The PDK used here is IHP SG13G2 with a modified .lib file: the timing, capacitance and power values were changed, while the .lef, .gds and wire RC files are unchanged. All results below are for the modified .lib, and differ from what the original PDK gives.

`src/rtl/piso_serializer.sv`:
```
// rtl/piso_serializer.sv - parallel-in serial-out transmitter, MSB first, with frame markers.
// Optional macro PISO_PARITY_EN appends an even-parity bit to each frame.
module piso_serializer #(
  parameter int DATA_WIDTH = 16,
  parameter int CNT_WIDTH  = 5
) (
  input  logic                  i_clk,
  input  logic                  i_rst_n,
  input  logic                  i_shift_en,
  input  logic                  i_data_vld,
  output logic                  o_data_rdy,
  input  logic [DATA_WIDTH-1:0] i_data_in,
  output logic                  o_ser_data,
  output logic                  o_ser_vld,
  output logic                  o_ser_sof,
  output logic                  o_ser_eof,
  output logic                  o_busy
);

  typedef enum logic [1:0] {
    ST_IDLE   = 2'd0,
    ST_SHIFT  = 2'd1,
    ST_PARITY = 2'd2
  } state_t;

  localparam logic [CNT_WIDTH-1:0] LAST_CNT = CNT_WIDTH'(DATA_WIDTH - 1);

  state_t                state_q, state_d;
  logic [DATA_WIDTH-1:0] hold_q, hold_d;
  logic                  hold_full_q, hold_full_d;
  logic [DATA_WIDTH-1:0] shreg_q, shreg_d;
  logic [CNT_WIDTH-1:0]  cnt_q, cnt_d;
  logic                  rdy_q, rdy_d;
  logic                  load;
`ifdef PISO_PARITY_EN
  logic                  parity_q, parity_d;
`endif

  always_comb begin
    state_d     = state_q;
    hold_d      = hold_q;
    hold_full_d = hold_full_q;
    shreg_d     = shreg_q;
    cnt_d       = cnt_q;
    load        = 1'b0;
`ifdef PISO_PARITY_EN
    parity_d    = parity_q;
`endif

    if (i_shift_en) begin
      case (state_q)
        ST_IDLE: begin
          if (hold_full_q) load = 1'b1;
        end
        ST_SHIFT: begin
          if (cnt_q != '0) begin
            shreg_d = shreg_q << 1;
            cnt_d   = cnt_q - CNT_WIDTH'(1);
          end else begin
`ifdef PISO_PARITY_EN
            state_d = ST_PARITY;
`else
            if (hold_full_q) load = 1'b1;
            else             state_d = ST_IDLE;
`endif
          end
        end
        ST_PARITY: begin
          if (hold_full_q) load = 1'b1;
          else             state_d = ST_IDLE;
        end
        default: state_d = ST_IDLE;
      endcase
    end

    if (load) begin
      shreg_d     = hold_q;
      cnt_d       = LAST_CNT;
      hold_full_d = 1'b0;
      state_d     = ST_SHIFT;
`ifdef PISO_PARITY_EN
      parity_d    = ^hold_q;
`endif
    end

    // A load and an accept never coincide: rdy_q is low whenever the hold is full.
    if (i_data_vld && rdy_q) begin
      hold_d      = i_data_in;
      hold_full_d = 1'b1;
    end

    rdy_d = ~hold_full_d;
  end

  always_ff @(posedge i_clk) begin
    if (!i_rst_n) begin
      state_q     <= ST_IDLE;
      hold_q      <= '0;
      hold_full_q <= 1'b0;
      shreg_q     <= '0;
      cnt_q       <= '0;
      rdy_q       <= 1'b0;
`ifdef PISO_PARITY_EN
      parity_q    <= 1'b0;
`endif
    end else begin
      state_q     <= state_d;
      hold_q      <= hold_d;
      hold_full_q <= hold_full_d;
      shreg_q     <= shreg_d;
      cnt_q       <= cnt_d;
      rdy_q       <= rdy_d;
`ifdef PISO_PARITY_EN
      parity_q    <= parity_d;
`endif
    end
  end

  assign o_data_rdy = rdy_q;
  assign o_ser_vld  = (state_q != ST_IDLE);
  assign o_ser_sof  = (state_q == ST_SHIFT) && (cnt_q == LAST_CNT);
  assign o_busy     = (state_q != ST_IDLE) || hold_full_q;
`ifdef PISO_PARITY_EN
  assign o_ser_data = ((state_q == ST_SHIFT) && shreg_q[DATA_WIDTH-1]) ||
                      ((state_q == ST_PARITY) && parity_q);
  assign o_ser_eof  = (state_q == ST_PARITY);
`else
  assign o_ser_data = (state_q == ST_SHIFT) && shreg_q[DATA_WIDTH-1];
  assign o_ser_eof  = (state_q == ST_SHIFT) && (cnt_q == '0);
`endif

endmodule
```
`config.mk`:
```
export PLATFORM = ihp-sg13g2
export DESIGN_NAME = piso_serializer
export DESIGN_NICKNAME = d
export VERILOG_FILES = /design/src/rtl/piso_serializer.sv
export SDC_FILE = /design/constraint.sdc
export NUM_CORES = 1
export LEC_CHECK = 0
export BUFFER_PORTS_ARGS = -buffer_cell sg13g2_buf_2
export CAP_MARGIN = 5
export CORE_MARGIN = 24
export CORE_UTILIZATION = 56
export DETAILED_ROUTE_END_ITERATION = 10
export LIB_FILES = /design/modified/sg13g2_stdcell_typ_1p20V_25C.lib
export PLACE_DENSITY = 0.79
export SLEW_MARGIN = 20
export SYNTH_ARGS = -nofsm -noshare
export SYNTH_HDL_FRONTEND = slang
export SYNTH_SLANG_ARGS = --single-unit
```
`constraint.sdc`:
```
create_clock -name i_clk -period 0.8 [get_ports i_clk]
set_input_delay 0.16 -clock i_clk [delete_from_list [all_inputs] [get_ports i_clk]]
set_output_delay 0.16 -clock i_clk [all_outputs]
set_load 0.005 [all_outputs]
```
`ihp-sg13g2_excerpts/config.mk`:
```
# From ihp-sg13g2/config.mk (excerpt)
# A value set with ?= is a default, which the design's own settings replace.
export DONT_USE_CELLS += \
sg13g2_lgcp_1 \
sg13g2_sighold \
sg13g2_slgcp_1 \
sg13g2_dfrbp_2
export MIN_ROUTING_LAYER    ?= Metal2
export MAX_ROUTING_LAYER    ?= Metal5
```
`ihp-sg13g2_excerpts/tech.lef`:
```
# From ihp-sg13g2/lef/sg13g2_tech.lef (excerpt)
LAYER Metal2
  TYPE ROUTING ;
  DIRECTION VERTICAL ;
  PITCH 0.48 ;
  WIDTH 0.20 ;
END Metal2
LAYER Metal3
  TYPE ROUTING ;
  DIRECTION HORIZONTAL ;
  PITCH 0.42 ;
  WIDTH 0.20 ;
END Metal3
LAYER Metal4
  TYPE ROUTING ;
  DIRECTION VERTICAL ;
  PITCH 0.48 ;
  WIDTH 0.20 ;
END Metal4
LAYER Metal5
  TYPE ROUTING ;
  DIRECTION HORIZONTAL ;
  PITCH 0.42 ;
  WIDTH 0.20 ;
END Metal5
# From ihp-sg13g2/lef/sg13g2_stdcell.lef (excerpt)
SITE CoreSite
  CLASS CORE ;
  SIZE 0.48 BY 3.78 ;
END CoreSite
```
`ihp-sg13g2_excerpts/setRC.tcl`:
```
# From ihp-sg13g2/setRC.tcl (excerpt)
# Resistance in kohm and capacitance in pF, per um of wire. Final timing uses extracted values instead.
set_layer_rc -layer Metal2 -resistance 2.53519E-03 -capacitance 1.69121E-04
set_layer_rc -layer Metal3 -resistance 1.54329E-03 -capacitance 1.82832E-04
set_layer_rc -layer Metal4 -resistance 6.31424E-04 -capacitance 1.66454E-04
set_layer_rc -layer Metal5 -resistance 6.84051E-04 -capacitance 8.57431E-05
set_wire_rc -signal -resistance 2.07259E-03 -capacitance 1.73072E-04
set_wire_rc -clock -resistance 2.48603E-03 -capacitance 1.44812E-04
```
`ihp-sg13g2_excerpts/modified/cells.lib`:
```
/* Modified .lib (not the original IHP SG13G2 values) */
/* An excerpt, not the whole library; the values are the modified ones that the flow read. It holds,
   for a selection of cell families, the type with the most instances after synthesis. Some cells of
   the worst setup path after layout are included. Some of that path's arcs have their delay table,
   with only the index points near the path's slews and loads. Where several tables fit an arc's
   edges, the slowest sets its delay; tables that set no delay on this path are left out. The other
   tables are samples, cut to their first index points. Everything else is left out. */
/* /design/modified/sg13g2_stdcell_typ_1p20V_25C.lib (modified) */
library (sg13g2_stdcell_typ_1p20V_25C) {
  delay_model : table_lookup;
  capacitive_load_unit (1,pf);
  leakage_power_unit : "1pW";
  time_unit : "1ns";
  voltage_unit : "1V";
  input_threshold_pct_fall : 50;
  input_threshold_pct_rise : 50;
  nom_voltage : 1.2;
  output_threshold_pct_fall : 50;
  output_threshold_pct_rise : 50;
  slew_lower_threshold_pct_fall : 20;
  slew_lower_threshold_pct_rise : 20;
  slew_upper_threshold_pct_fall : 80;
  slew_upper_threshold_pct_rise : 80;
  power_lut_template (POWER_7x7ds1) {
    variable_1 : input_transition_time;
    variable_2 : total_output_net_capacitance;
  }
  lu_table_template (TIMING_DELAY_7x7ds1) {
    variable_1 : input_net_transition;
    variable_2 : total_output_net_capacitance;
  }
  power_lut_template (passive_POWER_7x1ds1) {
    variable_1 : input_transition_time;
  }
  cell (sg13g2_a21oi_1) {
    area : 9.072;
    cell_leakage_power : 137.372;
    pin (Y) {
      direction : "output";
      function : "!((A1*A2)+B1)";
      internal_power () {
        related_pin : "B1";
        rise_power (POWER_7x7ds1) {
          index_1 ("0.0186, 0.0966, 0.174");
          index_2 ("0.001, 0.0234, 0.039");
          values ( \
            "0.0025355, 0.00304138, 0.00299471", \
            "0.00246829, 0.00276001, 0.00281431", \
            "0.0026424, 0.00267346, 0.00274074" \
          );
        }
      }
    }
    pin (A1) {
      direction : "input";
      capacitance : 0.00322489;
      rise_capacitance : 0.00319493;
      fall_capacitance : 0.00325485;
    }
    pin (A2) {
      direction : "input";
      capacitance : 0.00326295;
      rise_capacitance : 0.00331253;
      fall_capacitance : 0.00321338;
    }
    pin (B1) {
      direction : "input";
      capacitance : 0.00307977;
      rise_capacitance : 0.00315522;
      fall_capacitance : 0.00300434;
    }
  }
  cell (sg13g2_a221oi_1) {
    area : 14.5152;
    pin (Y) {
      direction : "output";
      function : "!((A1*A2)+(B1*B2)+C1)";
      timing () {
        related_pin : "B2";
        timing_sense : negative_unate;
        timing_type : combinational;
        when : "(A1 * !A2 * B1 * !C1)";
        cell_rise (TIMING_DELAY_7x7ds1) {
          index_1 ("0.0186, 0.0966, 0.174");
          index_2 ("0.001, 0.0234");
          values ( \
            "0.105189, 0.300762", \
            "0.133542, 0.330838", \
            "0.154339, 0.357054" \
          );
        }
      }
    }
    pin (A1) {
      direction : "input";
      capacitance : 0.00317421;
      rise_capacitance : 0.00314714;
      fall_capacitance : 0.00320128;
    }
    pin (A2) {
      direction : "input";
      capacitance : 0.00321264;
      rise_capacitance : 0.00326431;
      fall_capacitance : 0.00316098;
    }
    pin (B1) {
      direction : "input";
      capacitance : 0.00312925;
      rise_capacitance : 0.00312034;
      fall_capacitance : 0.00313815;
    }
    pin (B2) {
      direction : "input";
      capacitance : 0.00323203;
      rise_capacitance : 0.00330122;
      fall_capacitance : 0.00316286;
    }
    pin (C1) {
      direction : "input";
      capacitance : 0.00305581;
      rise_capacitance : 0.00313871;
      fall_capacitance : 0.00297292;
    }
  }
  cell (sg13g2_and2_1) {
    area : 9.072;
    cell_leakage_power : 144.491;
    pin (X) {
      direction : "output";
      function : "(A*B)";
      timing () {
        related_pin : "A";
        timing_sense : positive_unate;
        timing_type : combinational;
        cell_rise (TIMING_DELAY_7x7ds1) {
          index_1 ("0.0186, 0.0966, 0.174");
          index_2 ("0.001, 0.0234, 0.039");
          values ( \
            "0.0550269, 0.112118, 0.148392", \
            "0.0817444, 0.139643, 0.175854", \
            "0.0992771, 0.157862, 0.19426" \
          );
        }
      }
    }
    pin (A) {
      direction : "input";
      capacitance : 0.00305107;
      rise_capacitance : 0.00305324;
      fall_capacitance : 0.00304889;
    }
    pin (B) {
      direction : "input";
      capacitance : 0.00304334;
      rise_capacitance : 0.0031074;
      fall_capacitance : 0.00297929;
    }
  }
  cell (sg13g2_buf_8) {
    area : 23.5872;
    cell_leakage_power : 955.912;
    pin (X) {
      direction : "output";
      function : "A";
      timing () {
        related_pin : "A";
        timing_sense : positive_unate;
        timing_type : combinational;
        cell_rise (TIMING_DELAY_7x7ds1) {
          index_1 ("0.0186, 0.0966, 0.174");
          index_2 ("0.001, 0.1872");
          values ( \
            "0.0346396, 0.0798008", \
            "0.0580807, 0.103971", \
            "0.0733311, 0.120439" \
          );
        }
      }
    }
    pin (A) {
      direction : "input";
      capacitance : 0.00865144;
      rise_capacitance : 0.00879594;
      fall_capacitance : 0.00850695;
    }
  }
  cell (sg13g2_dfrbpq_1) {
    area : 48.9888;
    cell_leakage_power : 474.78;
    pin (Q) {
      direction : "output";
      function : "IQ";
      timing () {
        related_pin : "CLK";
        timing_sense : non_unate;
        timing_type : rising_edge;
        cell_fall (TIMING_DELAY_7x7ds1) {
          index_1 ("0.0186, 0.0966");
          index_2 ("0.001, 0.0234, 0.039, 0.0648");
          values ( \
            "0.0956567, 0.129653, 0.151113, 0.186533", \
            "0.118974, 0.153049, 0.174594, 0.209995" \
          );
        }
      }
    }
    pin (CLK) {
      direction : "input";
      capacitance : 0.00301895;
      rise_capacitance : 0.00323659;
      fall_capacitance : 0.00276504;
      internal_power () {
        rise_power (passive_POWER_7x1ds1) {
          index_1 ("0.0186, 0.0966");
          values ( \
            "0.0114887, 0.0110869" \
          );
        }
      }
    }
    pin (D) {
      direction : "input";
      capacitance : 0.00154739;
      rise_capacitance : 0.00153639;
      fall_capacitance : 0.00155839;
    }
    pin (RESET_B) {
      direction : "input";
      capacitance : 0.00554446;
      rise_capacitance : 0.00555528;
      fall_capacitance : 0.00553543;
    }
    ff (IQ,IQN) {
      clear : "RESET_B'";
      clocked_on : "CLK";
      next_state : "D";
    }
  }
  cell (sg13g2_inv_1) {
    area : 5.4432;
    cell_leakage_power : 85.0543;
    pin (Y) {
      direction : "output";
      function : "!(A)";
      timing () {
        related_pin : "A";
        timing_sense : negative_unate;
        timing_type : combinational;
        cell_rise (TIMING_DELAY_7x7ds1) {
          index_1 ("0.0186, 0.0966");
          index_2 ("0.001, 0.0234, 0.039");
          values ( \
            "0.0164518, 0.0679175, 0.10251", \
            "0.0318667, 0.101903, 0.137874" \
          );
        }
      }
    }
    pin (A) {
      direction : "input";
      capacitance : 0.00278143;
      rise_capacitance : 0.00283162;
      fall_capacitance : 0.00273124;
    }
  }
  cell (sg13g2_nand2_1) {
    area : 7.2576;
    cell_leakage_power : 112.119;
    pin (Y) {
      direction : "output";
      function : "!(A*B)";
      internal_power () {
        related_pin : "B";
        rise_power (POWER_7x7ds1) {
          index_1 ("0.0186, 0.0966, 0.174");
          index_2 ("0.001, 0.0234, 0.039");
          values ( \
            "0.00247441, 0.00266157, 0.00263026", \
            "0.0022809, 0.00248889, 0.00249548", \
            "0.00242848, 0.00241066, 0.00245773" \
          );
        }
      }
    }
    pin (A) {
      direction : "input";
      capacitance : 0.00251076;
      rise_capacitance : 0.00254705;
      fall_capacitance : 0.00247447;
    }
    pin (B) {
      direction : "input";
      capacitance : 0.00259096;
      rise_capacitance : 0.00269355;
      fall_capacitance : 0.00248837;
    }
  }
  cell (sg13g2_nand2_2) {
    area : 10.8864;
    pin (Y) {
      direction : "output";
      function : "!(A*B)";
      timing () {
        related_pin : "B";
        timing_sense : negative_unate;
        timing_type : combinational;
        cell_fall (TIMING_DELAY_7x7ds1) {
          index_1 ("0.0186, 0.0966");
          index_2 ("0.001, 0.0468");
          values ( \
            "0.031192, 0.123862", \
            "0.0533406, 0.158242" \
          );
        }
      }
    }
    pin (A) {
      direction : "input";
      capacitance : 0.00486471;
      rise_capacitance : 0.00494527;
      fall_capacitance : 0.00478416;
    }
    pin (B) {
      direction : "input";
      capacitance : 0.00497042;
      rise_capacitance : 0.00517851;
      fall_capacitance : 0.00476234;
    }
  }
  cell (sg13g2_nor3_1) {
    area : 9.072;
    cell_leakage_power : 118.855;
    pin (Y) {
      direction : "output";
      function : "!(A+B+C)";
      timing () {
        related_pin : "A";
        timing_sense : negative_unate;
        timing_type : combinational;
        cell_rise (TIMING_DELAY_7x7ds1) {
          index_1 ("0.0186, 0.0966, 0.174");
          index_2 ("0.001, 0.0234");
          values ( \
            "0.0475953, 0.170873", \
            "0.0634508, 0.18785", \
            "0.07308, 0.201303" \
          );
        }
      }
    }
    pin (A) {
      direction : "input";
      capacitance : 0.00316153;
      rise_capacitance : 0.00311864;
      fall_capacitance : 0.00320441;
    }
    pin (B) {
      direction : "input";
      capacitance : 0.00317337;
      rise_capacitance : 0.00316328;
      fall_capacitance : 0.00318347;
    }
    pin (C) {
      direction : "input";
      capacitance : 0.0030437;
      rise_capacitance : 0.00312499;
      fall_capacitance : 0.00296241;
    }
  }
  cell (sg13g2_o21ai_1) {
    area : 9.072;
    cell_leakage_power : 119.042;
    pin (Y) {
      direction : "output";
      function : "!((A1+A2)*B1)";
      timing () {
        related_pin : "A2";
        timing_sense : negative_unate;
        timing_type : combinational;
        cell_rise (TIMING_DELAY_7x7ds1) {
          index_1 ("0.0186, 0.0966");
          index_2 ("0.001, 0.0234, 0.039");
          values ( \
            "0.0339206, 0.125491, 0.187767", \
            "0.0509805, 0.146155, 0.208635" \
          );
        }
      }
    }
    pin (A1) {
      direction : "input";
      capacitance : 0.00310183;
      rise_capacitance : 0.00318705;
      fall_capacitance : 0.00301661;
    }
    pin (A2) {
      direction : "input";
      capacitance : 0.00307335;
      rise_capacitance : 0.00324534;
      fall_capacitance : 0.00290137;
    }
    pin (B1) {
      direction : "input";
      capacitance : 0.00295286;
      rise_capacitance : 0.00303565;
      fall_capacitance : 0.00287007;
    }
  }
  cell (sg13g2_or2_1) {
    area : 9.072;
    cell_leakage_power : 175.789;
    pin (X) {
      direction : "output";
      function : "(A+B)";
    }
    pin (A) {
      direction : "input";
      capacitance : 0.00239469;
      rise_capacitance : 0.00238552;
      fall_capacitance : 0.00240384;
    }
    pin (B) {
      direction : "input";
      capacitance : 0.00222821;
      rise_capacitance : 0.00227849;
      fall_capacitance : 0.00217791;
    }
  }
  cell (sg13g2_or3_2) {
    area : 14.5152;
    pin (X) {
      direction : "output";
      function : "(A+B+C)";
      timing () {
        related_pin : "C";
        timing_sense : positive_unate;
        timing_type : combinational;
        cell_fall (TIMING_DELAY_7x7ds1) {
          index_1 ("0.0186, 0.0966");
          index_2 ("0.001, 0.0468, 0.078");
          values ( \
            "0.091233, 0.147719, 0.173162", \
            "0.109694, 0.166061, 0.191713" \
          );
        }
      }
    }
    pin (A) {
      direction : "input";
      capacitance : 0.00250812;
      rise_capacitance : 0.00251616;
      fall_capacitance : 0.00250007;
    }
    pin (B) {
      direction : "input";
      capacitance : 0.00244589;
      rise_capacitance : 0.00247964;
      fall_capacitance : 0.00241215;
    }
    pin (C) {
      direction : "input";
      capacitance : 0.00232481;
      rise_capacitance : 0.00242015;
      fall_capacitance : 0.00222947;
    }
  }
  cell (sg13g2_tiehi) {
    area : 7.2576;
    cell_leakage_power : 85.3572;
    pin (L_HI) {
      direction : "output";
      function : "1";
    }
  }
}
```
(results with the modified .lib)
# Cells and area after synthesis, for the excerpt's cell types
synth_cell_usage:
  columns: ["cell", "count", "area_um2"]
  rows:
  - ["nand2_1", 52, 377.4]
  - ["dfrbpq_1", 40, 1959.6]
  - ["a21oi_1", 20, 181.4]
  - ["buf_8", 7, 165.1]
  - ["o21ai_1", 6, 54.4]
  - ["a221oi_1", 5, 72.6]
  - ["nor3_1", 5, 45.4]
  - ["inv_1", 5, 27.2]
  - ["and2_1", 4, 36.3]
  - ["or2_1", 3, 27.2]
  - ["nand2_2", 2, 21.8]
  - ["or3_2", 1, 14.5]
  - ["tiehi", 1, 7.3]
  - ["types not in the excerpt (15)", 73, 754.8]
  - ["all cells", 224, 3744.9]

# Worst setup path after layout, arc by arc
# With extracted wires. A load is pins plus wire; the timer also models wire resistance, so a delay can differ from the table's value at that load.
layout_launch:
  path_kind: "register to register"
  launch_clk_at_ns: 0.1268
layout_arcs:
  columns: ["cell", "arc", "edge_in_out", "wire_delay_in_ns", "input_slew_ns", "fanout", "output_load_pF", "cell_delay_ns"]
  rows:
  - ["dfrbpq_1", "CLK to Q", "rise to fall", 0.0000, 0.0235, 5, 0.0304, 0.1404]
  - ["or3_2", "C to X", "fall to fall", 0.0006, 0.0614, 2, 0.0109, 0.1135]
  - ["o21ai_1", "A2 to Y", "fall to rise", 0.0001, 0.0322, 1, 0.0111, 0.0784]
  - ["buf_8", "A to X", "rise to rise", 0.0001, 0.0812, 8, 0.0367, 0.0620]
  - ["buf_1", "A to X", "rise to rise", 0.0004, 0.0206, 3, 0.0158, 0.0582]
  - ["nand2_2", "B to Y", "rise to fall", 0.0002, 0.0447, 1, 0.0099, 0.0574]
  - ["a221oi_1", "B2 to Y", "fall to rise", 0.0001, 0.0420, 1, 0.0039, 0.1388]
layout_path_end:
  arrival_time_ns: 0.7770
  t_required_ns: 0.8385
  setup_slack_ns: 0.0615

(results with the modified .lib)
==> impl_metrics.json <==
{
  "outcome": "finished clean",
  "grt_overflow_total": 0,
  "dr.pass1.iters": 4,
  "crit_path_max_fanout": 8,
  "maxSlewHeadroom": 0.947,
  "seq_power_share": 0.734,
  "p_comb_frac": 0.054,
  "drv_cap": 0,
  "antenna_found_initial": 0,
  "reg2regPathDepth": 6,
  "die_w_um": 130,
  "grt_max_degree": 9,
  "globalRouteTotalUtil": 0.0518,
  "clockRootBuffer": "buf_4",
  "clk_transition_reported_paths_ns": 0.02,
  "powerDensity_mw_per_mm2": 911,
  "hold_path_end": "hold_q[10]",
  "total_power_uw": 3970,
  "syn_to_final_growth_pct": 16.3,
  "antenna_cells": 0,
  "cts_tree": "built",
  "synth_area_mm2": 0.00374,
  "grt_setup_unrepaired": "no",
  "grt_first_pass_wirelength_um": 10200,
  "via_per_inst": 5.55,
  "synth_warnings": 1,
  "p_int_uw": 3390,
  "vias": 1737,
  "core_mm2": 0.00617,
  "syn_inst": 224,
  "wirelength_um": 6160,
  "drtAntennaViolNets": 0,
  "portBuffers": 25,
  "num_io_pins": 26,
  "switching_share": 0.146,
  "drc": 0,
  "final_core_util": 0.706,
  "cts_max_level": 3,
  "taps": 0,
  "syn_avg_cell_area_um2": 16.7,
  "worstReg2RegStart": "cnt_q[4]",
  "tightest_slew_ns": 0.134,
  "r2r-end": "o_data_rdy",
  "cts.sinks": 40,
  "ir_drop_mv": 7.98,
  "clockBufferDepth": 2,
  "clockPowerShare": 0.212,
  "rrSetupSlack_ns": 0.06,
  "path_class": "reg2reg",
  "synth_cell_types": 28,
  "required_ns": 0.84,
  "holdPathStages": 3,
  "synth-seq-cells": 40,
  "die-height_um": 130,
  "yosysSeqAreaShare": 0.523,
  "dieArea_mm2": 0.0168,
  "drive_gt1_frac": 0.150,
  "finalSetupViolCount": 0,
  "start_util": 0.607,
  "nFillCells": 316,
  "finalHoldViolCount": 0,
  "first_global_vias": 1815,
  "rows": 20,
  "drv_fanout": 0,
  "p_leak_uw": 0.177,
  "clk_latency_ns": 0.13,
  "fin_nets": 335,
  "cp-start-kind": "flop",
  "dpl.hpwl_um": 4890,
  "cts_buffers": 9,
  "min_period_ns": 0.739,
  "setup-tns-final_ns": 0,
  "hp-class": "in2reg",
  "fmax_ghz": 1.35,
  "wl_per_cell_um": 19.7,
  "finalMaxSlewViolations": 0,
  "ctsHoldBuffers": 0,
  "period_share": 0.923,
  "min_from": "i_data_in[10]",
  "place_congestion": 0.476,
  "fin_skew_ns": 0.00297,
  "end_kind": "flop",
  "power_switching_uw": 579,
  "arrival_ns": 0.78,
  "drt_iter0_markers": 67
}
[cell usage in the layout (no fill, tap or decap), types with 3 or more instances in the layout]
cell,netlist,final
nand4_1,15,15
inv_1,5,5
buf_2,1,29
buf_1,6,29
or2_1,3,3
dfrbpq_1,40,40
o21ai_1,6,6
nand2b_1,3,3
buf_4,3,9
nand2_1,52,51
nand3_1,33,33
a221oi_1,5,5
a21oi_1,20,20
nor3_1,5,5
and2_1,4,4
nand2_2,2,3
tiehi,1,40
[layer usage]
metal / routed length (um) / vias up / global-route usage
Metal2: 3060 / 751 / 0.121
Metal3: 2980 / 29 / 0.0894
Metal5: 0 / - / 0
Metal4: 131 / 0 / 0
Metal1: - / 957 / -
[critical path, cell delays in order (launching register included)]
cell,delay (ns)
dfrbpq_1,0.14
or3_2,0.11
o21ai_1,0.08
buf_8,0.06
buf_1,0.06
nand2_2,0.06
a221oi_1,0.14
[synthesized netlist by cell type]
library cell | number | area share
a21o_1 | 1 | 0.0034
a21oi_1 | 20 | 0.048
a21oi_2 | 2 | 0.0078
a221oi_1 | 5 | 0.019
a22oi_1 | 1 | 0.0029
and2_1 | 4 | 0.0097
and3_1 | 1 | 0.0034
buf_1 | 6 | 0.012
buf_16 | 1 | 0.012
buf_2 | 1 | 0.0024
buf_4 | 3 | 0.012
buf_8 | 7 | 0.044
dfrbpq_1 | 40 | 0.52
inv_1 | 5 | 0.0073
nand2_1 | 52 | 0.10
nand2_2 | 2 | 0.0058
nand2b_1 | 3 | 0.0073
nand3_1 | 33 | 0.080
nand4_1 | 15 | 0.044
nor2_1 | 3 | 0.0058
nor2b_1 | 1 | 0.0024
nor3_1 | 5 | 0.012
nor3_2 | 1 | 0.0044
nor4_1 | 1 | 0.0029
o21ai_1 | 6 | 0.015
or2_1 | 3 | 0.0073
or3_2 | 1 | 0.0039
tiehi | 1 | 0.0019
[final cells by class]
cell class / count / area (um^2) / share of cell area
sequential: 40 / 1960 / 0.450
multi-input combinational: 160 / 1450 / 0.333
timing repair buffer: 59 / 497 / 0.114
tie: 40 / 290 / 0.0666
clock buffer: 9 / 131 / 0.0300
inverter: 5 / 27.2 / 0.00625
[repair_timing]
action,4_1_cts,5_1_grt
endpoints found under the setup margin,0,2
resized for setup,0,2
setup buffers,0,0
hold endpoints to repair,0,0
[power groups by stage]
stage / logic, uW / registers (uW) / clock network [uW]
CTS: 210 / 2910 / 867
floorplan: 159 / 2930 / 0
global route: 241 / 2920 / 945
finish: 214 / 2910 / 842
detailed placement: 208 / 2930 / 0
global placement: 204 / 2930 / 0
[state kept, by name, indices dropped and copies added (netlist names)]
| name | count |
|---|---|
| state_q | 1 |
| shreg_q | 16 |
| hold_q | 16 |
| cnt_q | 5 |
| o_data_rdy | 1 |
| hold_full_q | 1 |
[worst max-delay path by stage]
stage                     startpoint     endpoint  slack (ns)  depth (start not counted)
after global placement    i_shift_en   shreg_q[6]        0.09                          7
after global routing        cnt_q[4]   o_data_rdy      0.0009                          6
after detailed placement  i_shift_en   shreg_q[4]        0.06                          7
final                       cnt_q[4]   o_data_rdy        0.06                          6
after floorplan             cnt_q[2]  shreg_q[12]        0.16                          6
after CTS                   cnt_q[0]    o_ser_eof        0.05                          4
[logic make-up after synthesis]
logic type / Yosys count / share of synthesized area
buffers and inverters: 23 / 0.0891
flip-flops: 40 / 0.523
AO/OA/AOI/OAI: 35 / 0.0964
other: 1 / 0.00194
AND/OR/NAND/NOR: 125 / 0.289
[per-stage QoR]
step,setup WS [ns],instance area (um^2),instances,hold WS (ns)
finish,0.0615,4360,313,0.159
global route,0.000912,4360,313,0.154
CTS,0.0474,4350,313,0.154
detailed placement,0.0563,4220,304,0.203
global placement,0.0862,4220,304,0.198
floorplan,0.161,4030,263,0.187
No activity file was read; power rests on OpenSTA's default activity.
